$ cat src/rtl/clk_div_multi_if.sv
// Configuration and output bundle for clk_div_multi: per-channel enable/half-period in,
// divided clocks, rising-edge ticks and the lock flag out.
interface clk_div_multi_if #(
  parameter int NCH = 2,
  parameter int CW  = 4
);
  logic [NCH-1:0]    en;
  logic [NCH*CW-1:0] div;
  logic [NCH-1:0]    clk_out;
  logic [NCH-1:0]    tick;
  logic              locked;

  modport master (output en, div, input clk_out, tick, locked);
  modport slave  (input en, div, output clk_out, tick, locked);
endinterface

$ cat src/rtl/clk_div_multi.sv
// Multi-channel programmable clock divider with a one-cycle tick on each divided-clock rise.
// Define CLKDIV_LOCK_EN to build the lock counter; otherwise locked is high one edge after reset.
module clk_div_multi #(
  parameter int NCH         = 2,
  parameter int CW          = 4,
  parameter int LOCK_CYCLES = 16
) (
  input  logic           CLK,
  input  logic           reset,
  clk_div_multi_if.slave bus
);

  if (NCH < 1 || NCH > 8 || CW < 1 || LOCK_CYCLES < 1) begin : g_param_check
    $error("clk_div_multi: parameter out of range");
  end

  function automatic logic [CW-1:0] eff_div(input logic [CW-1:0] d);
    return (d == '0) ? CW'(1) : d;
  endfunction

  logic [NCH-1:0][CW-1:0] cfg_div;
  logic [NCH-1:0][CW-1:0] cnt_q, cnt_d;
  logic [NCH-1:0][CW-1:0] act_q, act_d;
  logic [NCH-1:0]         clk_q, clk_d;
  logic [NCH-1:0]         tick_q, tick_d;
  logic                   locked_q, locked_d;

  always_comb begin
    for (int i = 0; i < NCH; i++) cfg_div[i] = eff_div(bus.div[i*CW +: CW]);
  end

  // A new half-period is only adopted at a toggle, so a div change never truncates a phase.
  always_comb begin
    // NOTE: every output of this block gets a default first so no path leaves it unassigned (no latches).
    cnt_d  = cnt_q;
    act_d  = act_q;
    clk_d  = clk_q;
    tick_d = '0;
    for (int i = 0; i < NCH; i++) begin
      if (!bus.en[i]) begin
        cnt_d[i] = '0;
        clk_d[i] = 1'b0;
        act_d[i] = cfg_div[i];
      end else if (cnt_q[i] == act_q[i] - CW'(1)) begin
        cnt_d[i]  = '0;
        clk_d[i]  = ~clk_q[i];
        act_d[i]  = cfg_div[i];
        tick_d[i] = ~clk_q[i];
      end else begin
        cnt_d[i] = cnt_q[i] + CW'(1);
      end
    end
  end

`ifdef CLKDIV_LOCK_EN
  localparam int            LW       = $clog2(LOCK_CYCLES + 1);
  localparam logic [LW-1:0] LOCK_MAX = LW'(LOCK_CYCLES);

  logic [LW-1:0]  lock_cnt_q, lock_cnt_d;
  logic [NCH-1:0] en_prev_q;
  logic           restart;

  // Restart on any enable edge or on a toggle that adopts a different half-period.
  always_comb begin
    restart = (bus.en != en_prev_q);
    for (int i = 0; i < NCH; i++) begin
      if (bus.en[i] && (cnt_q[i] == act_q[i] - CW'(1)) && (cfg_div[i] != act_q[i]))
        restart = 1'b1;
    end
    lock_cnt_d = lock_cnt_q;
    if (restart)                    lock_cnt_d = '0;
    else if (lock_cnt_q < LOCK_MAX) lock_cnt_d = lock_cnt_q + LW'(1);
    locked_d = !restart && (lock_cnt_d == LOCK_MAX);
  end

  always_ff @(posedge CLK) begin
    if (reset) lock_cnt_q <= '0;
    else       lock_cnt_q <= lock_cnt_d;
    // Tracked through reset so a steady enable at release is not seen as a change.
    en_prev_q <= bus.en;
  end
`else
  always_comb locked_d = 1'b1;
`endif

  always_ff @(posedge CLK) begin
    // NOTE: state registers use non-blocking assignments so every flop samples pre-edge values.
    if (reset) begin
      cnt_q    <= '0;
      act_q    <= cfg_div;
      clk_q    <= '0;
      tick_q   <= '0;
      locked_q <= 1'b0;
    end else begin
      cnt_q    <= cnt_d;
      act_q    <= act_d;
      clk_q    <= clk_d;
      tick_q   <= tick_d;
      locked_q <= locked_d;
    end
  end

  assign bus.clk_out = clk_q;
  assign bus.tick    = tick_q;
  assign bus.locked  = locked_q;

endmodule
$ cat src/flat_wrapper.sv
// flat-port wrapper written by rule: the top's interface ports become plain ports
module clk_div_multi_flat 
#(
  parameter int NCH         = 2,
  parameter int CW          = 4,
  parameter int LOCK_CYCLES = 16
)
  (CLK, reset, bus_en, bus_div, bus_clk_out, bus_tick, bus_locked);
  clk_div_multi_if #(.NCH(NCH), .CW(CW)) bus_i ();
  input  logic CLK;
  input  logic reset;
  input wire logic [$bits(bus_i.en)-1:0] bus_en;
  input wire logic [$bits(bus_i.div)-1:0] bus_div;
  output wire logic [$bits(bus_i.clk_out)-1:0] bus_clk_out;
  output wire logic [$bits(bus_i.tick)-1:0] bus_tick;
  output wire logic [$bits(bus_i.locked)-1:0] bus_locked;
  assign bus_i.en = bus_en;
  assign bus_i.div = bus_div;
  assign bus_clk_out = bus_i.clk_out;
  assign bus_tick = bus_i.tick;
  assign bus_locked = bus_i.locked;
  clk_div_multi #(.NCH(NCH), .CW(CW), .LOCK_CYCLES(LOCK_CYCLES)) u_core (.CLK(CLK), .reset(reset), .bus(bus_i));
endmodule
$ cat config.mk
export PLATFORM = asap7
export DESIGN_NAME = clk_div_multi_flat
export DESIGN_NICKNAME = d
export VERILOG_FILES = /design/src/rtl/clk_div_multi_if.sv /design/src/rtl/clk_div_multi.sv /design/src/flat_wrapper.sv
export SDC_FILE = /design/constraint.sdc
export NUM_CORES = 1
export LEC_CHECK = 0
export BUFFER_PORTS_ARGS = -buffer_cell BUFx2_ASAP7_75t_R
export CAP_MARGIN = 20
export CORE_MARGIN = 3
export CORE_UTILIZATION = 52
export CORNER = TC
export CTS_CLUSTER_DIAMETER = 20
export DETAILED_ROUTE_END_ITERATION = 8
export PLACE_DENSITY = 0.77
export SLEW_MARGIN = 0
export SYNTH_ARGS = -nofsm -noshare
export SYNTH_HDL_FRONTEND = slang
export SYNTH_SLANG_ARGS = --single-unit
$ cat constraint.sdc
# times in ps, capacitances in fF
create_clock -name CLK -period 230 [get_ports CLK]
set_input_delay 0 -clock CLK [delete_from_list [all_inputs] [get_ports CLK]]
set_output_delay 0 -clock CLK [all_outputs]
set_load 2 [all_outputs]
==> run_results.csv, run 1 <==
group,metric,value,unit
power,switchingPower,87.0,uW
drt,wl,361,um
placed_design,dp_hpwl,276,um
die,start_util,0.547,
die,row_count,21,
timing,fmax,4310,MHz
die,io_pins,17,
placed_design,routabilityCongestion,0.473,
power,p_seq_frac,0.443,
clock_tree,cts_tree,"done",
synth,syn_area,18.2,um^2
timing,maxSlewViolCount,0,
grt,grt_pass1_vias,1328,
placed_design,dpl_cell_area,21.1,um^2
drt,viasPerCell,5.88,
power,ir_drop,9.09,mV
setup_path,setup.worst_path.end_class,"register",
drt,wl_per_cell,1.60,um
power,pwr-share-comb,0.332,
clock_tree,cts_sinks,21,
final_layout,layout_commonest_cell,"BUFx2",
drt,first_iter_violations,22,
power,power,290,uW
grt,grt_max_degree,13,
clock_tree,cts_resized,0,
final_layout,synthToLayoutAreaGrowth,26.9,%
clock_tree,cts_inserted_buffers,3,
timing,setup_viol,3,
drt,ant_nets,0,
drt,drc,0,
timing,rsz0062_at_grt,"true",
hold_path,holdCritStartpoint,"bus_div[5]",
clock_tree,clockBufferDepth,2,
power,pwr-share-clk,0.225,
die,die_area,142,um^2
clock_tree,root_buffer,"BUFx2",
drt,drt_pre_antenna_iters,3,
die,die_w,11.9,um
timing,maxSlewHeadroom,0.815,
setup_path,critical_path_class,"reg -> reg",
status,run_status,"complete, but fails checks",
synth,ys_ff_latch,21,
timing,fin_crit_sh,1.01,
die,die_height,11.9,um
final_layout,drive_gt1_frac,0.590,
clock_tree,clkTransAtPathRegs,35,ps
status,violations,"negative setup slack",
final_layout,most-common-layout-cells,"36 x BUFx2, 21 x DFFHQNx1, 15 x AND2x2",
run,maxCapViolations,0,
final_layout,nets,196,
synth,synth_cell_types,28,
power,power_density,12500,nW/um^2
final_layout,diodes,0,
setup_path,critPathLaunchType,"register",
synth,yosysWarnings,1,
clock_tree,clkLatencyLatePin,48,ps
power,cellLeakagePower,20.4,nW
placed_design,io_buffer_count,16,
clock_tree,h-tree-depth,1,
timing,fin_skew,4.29,ps
grt,grtUsageTotal,0.0316,
timing,tightest_slew,59.2,ps
setup_path,cp_max_fo,5,
final_layout,stdcell_area,23.1,um^2
synth,ys_seq_area_frac,0.336,
timing,fin_crit,232,ps
grt,overflow,0,
timing,worst_slack,-2.27,ps
synth,avgSynthCellArea,0.135,um^2
hold_path,hold_path_class,"in -> reg",
power,swShare,0.300,
die,core_area,33.4,um^2
timing,hold_viol,0,
setup_path,rr_startpoint,"u_core.act_q[4]$_SDFFCE_PP1P_",
timing,setup_tns,-2.90,ps
setup_path,cp.required,269,ps
synth,syn_nets,147,
grt,grt_first_pass_wirelength,575,um
setup_path,cp.arrival,271,ps
power,p_int,203,uW
setup_path,startpoint,"u_core.act_q[4]$_SDFFCE_PP1P_",
drt,vias,1323,
synth,synth_cells,135,
==> flip-flops by register name, summed over array words and instances, names as in the netlist <==
signal / flops
u_core.cnt_q: 8
u_core.bus.tick: 2
u_core.bus.locked: 1
u_core.bus.clk_out: 2
u_core.act_q: 8
==> cells by family after synthesis <==
| group | after synthesis | share of synthesized area |
|---|---|---|
| AOI/OAI and AO/OA | 29 | 0.214 |
| xor gates and xnor gates | 14 | 0.123 |
| buffers and inverters | 20 | 0.0639 |
| DFF | 21 | 0.336 |
| and+or+nand+nor | 51 | 0.263 |
==> cell usage after synthesis <==
cell type / n / area, um^2
AOI21x1: 2 / 0.233
AO21x1: 1 / 0.0875
OA21x2: 2 / 0.204
INVx1: 13 / 0.569
OR2x6: 1 / 0.175
AND3x1: 8 / 0.700
XNOR2x2: 6 / 0.962
DFFHQNx1: 21 / 6.12
AO22x1: 3 / 0.394
OA31x2: 3 / 0.656
INVx2: 4 / 0.233
XOR2x2: 8 / 1.28
AND2x2: 15 / 1.31
BUFx6f: 2 / 0.292
AND4x1: 5 / 0.510
AOI211x1: 1 / 0.175
OA211x2: 9 / 1.05
OR4x1: 5 / 0.510
NOR2x1: 5 / 0.437
AO21x2: 4 / 0.408
INVx3: 1 / 0.0729
OAI21x1: 2 / 0.233
NAND2x1: 1 / 0.0875
AND4x2: 1 / 0.117
AO31x2: 2 / 0.467
AND3x2: 1 / 0.102
OR3x1: 8 / 0.700
NAND2x2: 1 / 0.146
==> final cells by class <==
| type | instances | area, um^2 |
|---|---|---|
| flip-flops and latches | 21 | 6.12 |
| fillers | 175 | 10.2 |
| well taps | 42 | 1.22 |
| clock buffers | 4 | 0.423 |
| inverters | 18 | 0.875 |
| repair buffers | 46 | 3.54 |
| multi-input cells | 94 | 10.9 |
==> power by group through the flow <==
stage               logic, mW  registers, mW  clock network, mW
finish                 0.0963          0.129             0.0653
global route            0.100          0.129             0.0690
detailed placement     0.0852          0.134                  0
floorplan              0.0703          0.132                  0
CTS                    0.0920          0.129             0.0667
global placement       0.0836          0.133                  0
==> critical path: stages, from the launching register on <==
cell	delay, ps
DFFHQNx1	73
BUFx3	29
OR4x1	42
AO31x2	29
NAND2x2	16
AND4x2	35
==> through the flow <==
stage / hold WS (ps) / util / instances / setup WS [ps]
2_1_floorplan: -2.46 / - / 135 / 1.19
5_1_grt: 1.18 / 0.693 / 225 / -9.70
3_3_place_gp: 16.3 / 0.633 / 200 / 0.0812
6_report: 3.27 / 0.693 / 225 / -2.27
3_5_place_dp: 16.6 / 0.633 / 200 / -5.16
4_1_cts: 1.45 / 0.685 / 222 / -1.77
==> what timing repair did <==
action	4_1_cts	5_1_grt
endpoints found under the hold margin	11	0
gates cloned	0	0
hold buffers	17	0
setup buffers	1	3
setup endpoints to repair	2	19
pin swaps	3	19
==> layer usage <==
metal | track usage | routed length, um | up-vias
M1 | - | - | 566
M7 | 0 | 0 | -
M2 | 0.0625 | 143 | 700
M5 | 0.0192 | 30 | 0
M4 | 0.00976 | 17 | 16
M3 | 0.0624 | 169 | 41
M6 | 0 | 0 | 0
==> worst paths after layout <==
kind | end | slack (ps) | cells after the start
setup / recovery | u_core.bus.tick[1]$_SDFF_PP0_ | -2 | 5
hold / removal | u_core.act_q[5]$_SDFFCE_PP0P_ | 3 | 3
setup reg to reg | u_core.bus.tick[1]$_SDFF_PP0_ | -2 | 5
hold reg to reg | u_core.bus.tick[1]$_SDFF_PP0_ | 61 | 1
(Power assumes the default switching activity.)
==> run 2, diff against run 1 <==
RECOVER_POWER = 50   (was not set)
==> run_results.csv, run 2 (synthesized netlist as in run 1, its figures left out) <==
group,metric,value,unit
hold_path,hold_path_class,"in -> reg",
status,violations,"negative setup slack",
drt,wl,361,um
timing,tightest_slew,59.2,ps
run,maxCapViolations,0,
grt,grt_pass1_vias,1328,
final_layout,synthToLayoutAreaGrowth,26.8,%
timing,setup_viol,3,
clock_tree,clkLatencyLatePin,48,ps
power,power_density,12500,nW/um^2
clock_tree,root_buffer,"BUFx2",
timing,worst_slack,-2.27,ps
setup_path,cp_slowest_cell,"DFFHQNx1",
timing,fmax,4310,MHz
final_layout,fin_cells,225,
timing,fin_crit_sh,1.01,
setup_path,crit_family,"simple AND/OR/NAND/NOR gates",
die,io_pins,17,
power,power,290,uW
timing,hold_viol,0,
final_layout,register_area,6.12,um^2
setup_path,slowest_delay,73,ps
status,run_status,"complete, but fails checks",
setup_path,cp.required,269,ps
die,core_area,33.4,um^2
grt,grt_first_pass_wirelength,575,um
clock_tree,h-tree-depth,1,
die,die_height,11.9,um
drt,drc,0,
setup_path,critPathLaunchType,"register",
final_layout,drive_gt1_frac,0.585,
clock_tree,cts_tree,"done",
setup_path,critical_path_class,"reg -> reg",
drt,drt_pre_antenna_iters,3,
clock_tree,clkTransAtPathRegs,35,ps
drt,ant_nets,0,
drt,wl_per_cell,1.60,um
setup_path,worstPathCellList,"BUFx3 -> OR4x1 -> AO31x2 -> NAND2x2 -> AND4x2",
clock_tree,clockBufferDepth,2,
final_layout,most-common-layout-cells,"36 x BUFx2, 21 x DFFHQNx1, 15 x AND2x2",
die,start_util,0.547,
power,cellLeakagePower,20.4,nW
setup_path,setup.worst_path.end_class,"register",
final_layout,nFillCells,176,
placed_design,dp_hpwl,276,um
final_layout,reg_top3,"u_core.act_q (8), u_core.cnt_q (8)",
drt,first_iter_violations,22,
timing,fin_skew,4.29,ps
timing,rsz0062_at_grt,"true",
final_layout,fin_util,0.693,
die,row_count,21,
grt,grt_max_degree,13,
final_layout,diodes,0,
timing,maxSlewHeadroom,0.815,
drt,vias,1323,
placed_design,routabilityCongestion,0.473,
die,die_w,11.9,um
clock_tree,cts_inserted_buffers,3,
grt,overflow,0,
final_layout,layout_commonest_cell,"BUFx2",
clock_tree,cts_sinks,21,
power,ir_drop,9.09,mV
setup_path,cp.arrival,271,ps
final_layout,nets,196,
placed_design,post-place-cells,200,
grt,grtUsageTotal,0.0316,
final_layout,multi_input_comb_area,10.9,um^2
setup_path,crit_buf_inv,1,
clock_tree,cts_resized,0,
setup_path,cp_max_fo,5,
placed_design,io_buffer_count,16,
drt,viasPerCell,5.88,
timing,maxSlewViolCount,0,
die,die_area,142,um^2
timing,fin_crit,232,ps
==> run 2: cell types whose count changed in the layout (fill, tap and decap cells not counted) <==
cell and change:
INVx1 +1, INVx2 -1
==> run 2: routing by layer <==
layer  GRT usage  vias up  routed length [um]
M7             0        -                   0
M6             0        0                   0
M5        0.0192        0                  30
M4       0.00976       16                  17
M3        0.0624       41                 169
M2        0.0625      700                 143
M1             -      566                   -
==> run 2: timing repair <==
item                                    CTS  global route
pin swaps                                 3            19
hold buffers                             17             0
endpoints found under the hold margin    11             0
setup buffers                             1             3
cloned                                    0             0
endpoints found under the setup margin    2            19
==> run 2: path summary, 6_finish.rpt <==
check                                                   startpoint                             to  slack, ps  cells past startpoint
worst min register to register  u_core.bus.clk_out[1]$_SDFFE_PP0P_  u_core.bus.tick[1]$_SDFF_PP0_         61                      1
worst max register to register       u_core.act_q[4]$_SDFFCE_PP1P_  u_core.bus.tick[1]$_SDFF_PP0_         -2                      5
worst min-delay path                                    bus_div[5]  u_core.act_q[5]$_SDFFCE_PP0P_          3                      3
worst max-delay path                 u_core.act_q[4]$_SDFFCE_PP1P_  u_core.bus.tick[1]$_SDFF_PP0_         -2                      5
==> run 2: cell type report <==
type | instances | share of cell area
Multi-Input combinational cell | 94 | 0.474
Clock buffer | 4 | 0.0183
Sequential cell | 21 | 0.265
Inverter | 18 | 0.0372
Tap cell | 42 | 0.0530
Timing Repair Buffer | 46 | 0.153
==> run 2: power by group <==
part / internal, mW / switching, mW / total [mW]
registers: 0.119 / 0.00989 / 0.129
clock network: 0.0317 / 0.0336 / 0.0653
logic: 0.0527 / 0.0435 / 0.0962
==> run 2: worst min-delay path: stages <==
cell	delay [ps]
BUFx2	17
AO22x1	21
OR3x1	30
==> run 2: per-stage QoR <==
stage | worst slack, ps | setup TNS [ps] | cell area (um^2) | hold WS [ps]
after floorplan | 1.19 | 0 | 18.2 | -2.46
after global placement | 0.0812 | 0 | 21.1 | 16.3
after detailed placement | -5.16 | -9.20 | 21.1 | 16.6
after CTS | -1.77 | -3.00 | 22.9 | 1.45
after global routing | -9.70 | -38.7 | 23.1 | 1.18
final | -2.27 | -2.93 | 23.1 | 3.27
==> run 3, diff against run 2 <==
CORE_UTILIZATION = 42   (was 52)
PLACE_DENSITY = not set   (was 0.77)
==> run_results.csv, run 3 (synthesized netlist as in run 1, its figures left out) <==
group,metric,value,unit
setup_path,r2r_end,"u_core.bus.tick[1]$_SDFF_PP0_",
final_layout,layout_commonest_cell,"BUFx2",
timing,hold_viol,0,
grt,grtUsageTotal,0.0258,
setup_path,rrSetupSlack,-10,ps
placed_design,routabilityCongestion,0.489,
drt,wl,337,um
grt,grt_first_pass_wirelength,547,um
setup_path,crit_path_end,"u_core.bus.tick[1]$_SDFF_PP0_",
drt,viasPerCell,5.80,
placed_design,io_buffer_count,16,
placed_design,dp_hpwl,272,um
die,die_height,12.6,um
grt,grt_max_degree,14,
timing,worst_slack,-9.81,ps
timing,rsz0062_at_grt,"true",
clock_tree,cts_inserted_buffers,3,
setup_path,cp.arrival,278,ps
hold_path,hold_depth,4,
final_layout,fin_cells,230,
clock_tree,h-tree-depth,1,
hold_path,hold_path_class,"in -> reg",
clock_tree,cts_sinks,21,
final_layout,most-common-layout-cells,"39 x BUFx2, 21 x DFFHQNx1, 15 x AND2x2",
die,start_util,0.450,
drt,wl_per_cell,1.47,um
setup_path,crit_family,"simple AND/OR/NAND/NOR gates",
setup_path,worstPathCellList,"INVx2 -> OR4x1 -> OR2x6 -> NAND2x2 -> AND4x2",
grt,overflow,0,
setup_path,r2r_cells,5,
clock_tree,clkLatencyLatePin,49,ps
timing,whs,2.55,ps
die,core_area,40.6,um^2
setup_path,crit_buf_inv,1,
die,row_count,23,
status,violations,"negative setup slack",
final_layout,diodes,0,
timing,tightest_slew,54.8,ps
timing,maxSlewViolCount,0,
timing,fin_skew,4.18,ps
drt,drt_pre_antenna_iters,4,
placed_design,post-place-cells,205,
power,power_density,13400,nW/um^2
timing,fin_crit_sh,1.04,
drt,vias,1334,
final_layout,nFillCells,213,
final_layout,multi_input_comb_area,11.0,um^2
setup_path,startpoint,"u_core.act_q[4]$_SDFFCE_PP1P_",
die,io_pins,17,
setup_path,cp.required,268,ps
setup_path,rr_startpoint,"u_core.act_q[4]$_SDFFCE_PP1P_",
final_layout,synthToLayoutAreaGrowth,29.3,%
timing,fin_crit,240,ps
placed_design,dpl_cell_area,21.3,um^2
placed_design,dp_slack,-4.58,ps
run,maxCapViolations,0,
drt,drc,0,
clock_tree,clockBufferDepth,2,
timing,maxSlewHeadroom,0.829,
power,ir_drop,6.41,mV
final_layout,register_area,6.12,um^2
final_layout,stdcell_area,23.6,um^2
drt,ant_nets,0,
setup_path,slowest_delay,78,ps
setup_path,cp_slowest_cell,"DFFHQNx1",
timing,setup_viol,3,
die,die_area,158,um^2
final_layout,nets,197,
status,run_status,"complete, but fails checks",
power,cellLeakagePower,21.0,nW
clock_tree,root_buffer,"BUFx2",
drt,first_iter_violations,38,
clock_tree,clkTransAtPathRegs,41,ps
grt,grt_pass1_vias,1263,
timing,fmax,4170,MHz
die,die_w,12.6,um
setup_path,setup.worst_path.end_class,"register",
setup_path,cp.depth,5,
setup_path,cp_max_fo,6,
setup_path,critical_path_class,"reg -> reg",
setup_path,critPathLaunchType,"register",
final_layout,reg_top3,"u_core.act_q (8), u_core.cnt_q (8)",
clock_tree,cts_tree,"done",
final_layout,drive_gt1_frac,0.592,
## run 3: how the worst min path moves through the flow
stage               slack [ps]                       endpoint        from
global route            -0.008  u_core.act_q[2]$_SDFFCE_PP0P_  bus_div[2]
finish                       3  u_core.act_q[2]$_SDFFCE_PP0P_  bus_div[2]
CTS                        0.2  u_core.act_q[0]$_SDFFCE_PP1P_  bus_div[1]
detailed placement          17      u_core.bus.locked$_DFF_P_       reset
global placement            17      u_core.bus.locked$_DFF_P_       reset
floorplan                   -2      u_core.bus.locked$_DFF_P_       reset
## run 3: worst min-delay path: stages
cell	delay, ps
BUFx2	15
BUFx2	18
BUFx2	18
AO21x2	22
## run 3: layout make-up
cell class	count	share of cell area
clock buffer	4	0.0278
inverter	18	0.0365
tap	46	0.0569
sequential	21	0.260
multi-input combinational	94	0.467
timing repair buffer	47	0.152
## run 3: per-layer routing
layer	track usage	wire [um]
M2	0.0571	143
M3	0.0438	143
M4	0.0115	25
M5	0.0142	24
M6	0	0
M7	0	0
## run 3: through the flow
stage	util	power, mW	setup TNS, ps
6_report	0.581	0.315	-12.1
5_1_grt	0.581	0.324	-41.8
4_1_cts	0.574	0.314	-12.0
3_5_place_dp	0.526	0.220	-7.91
3_3_place_gp	0.526	0.219	-1.05
2_1_floorplan	-	0.203	0
## run 3: timing repair
item | 4_1_cts | 5_1_grt
setup buffers | 0 | 1
cloned | 0 | 0
gates resized for setup | 0 | 1
pin swaps | 4 | 16
endpoints found under the hold margin | 13 | 2
endpoints found under the setup margin | 2 | 15
hold buffers | 18 | 2
## run 3: power by group
part	internal, mW	switching, mW	total (mW)	leakage [nW]
clock	0.0565	0.0372	0.0937	0.921
sequential	0.119	0.0104	0.129	4.71
combinational	0.0506	0.0415	0.0921	15.4
total	0.226	0.0891	0.315	21.0
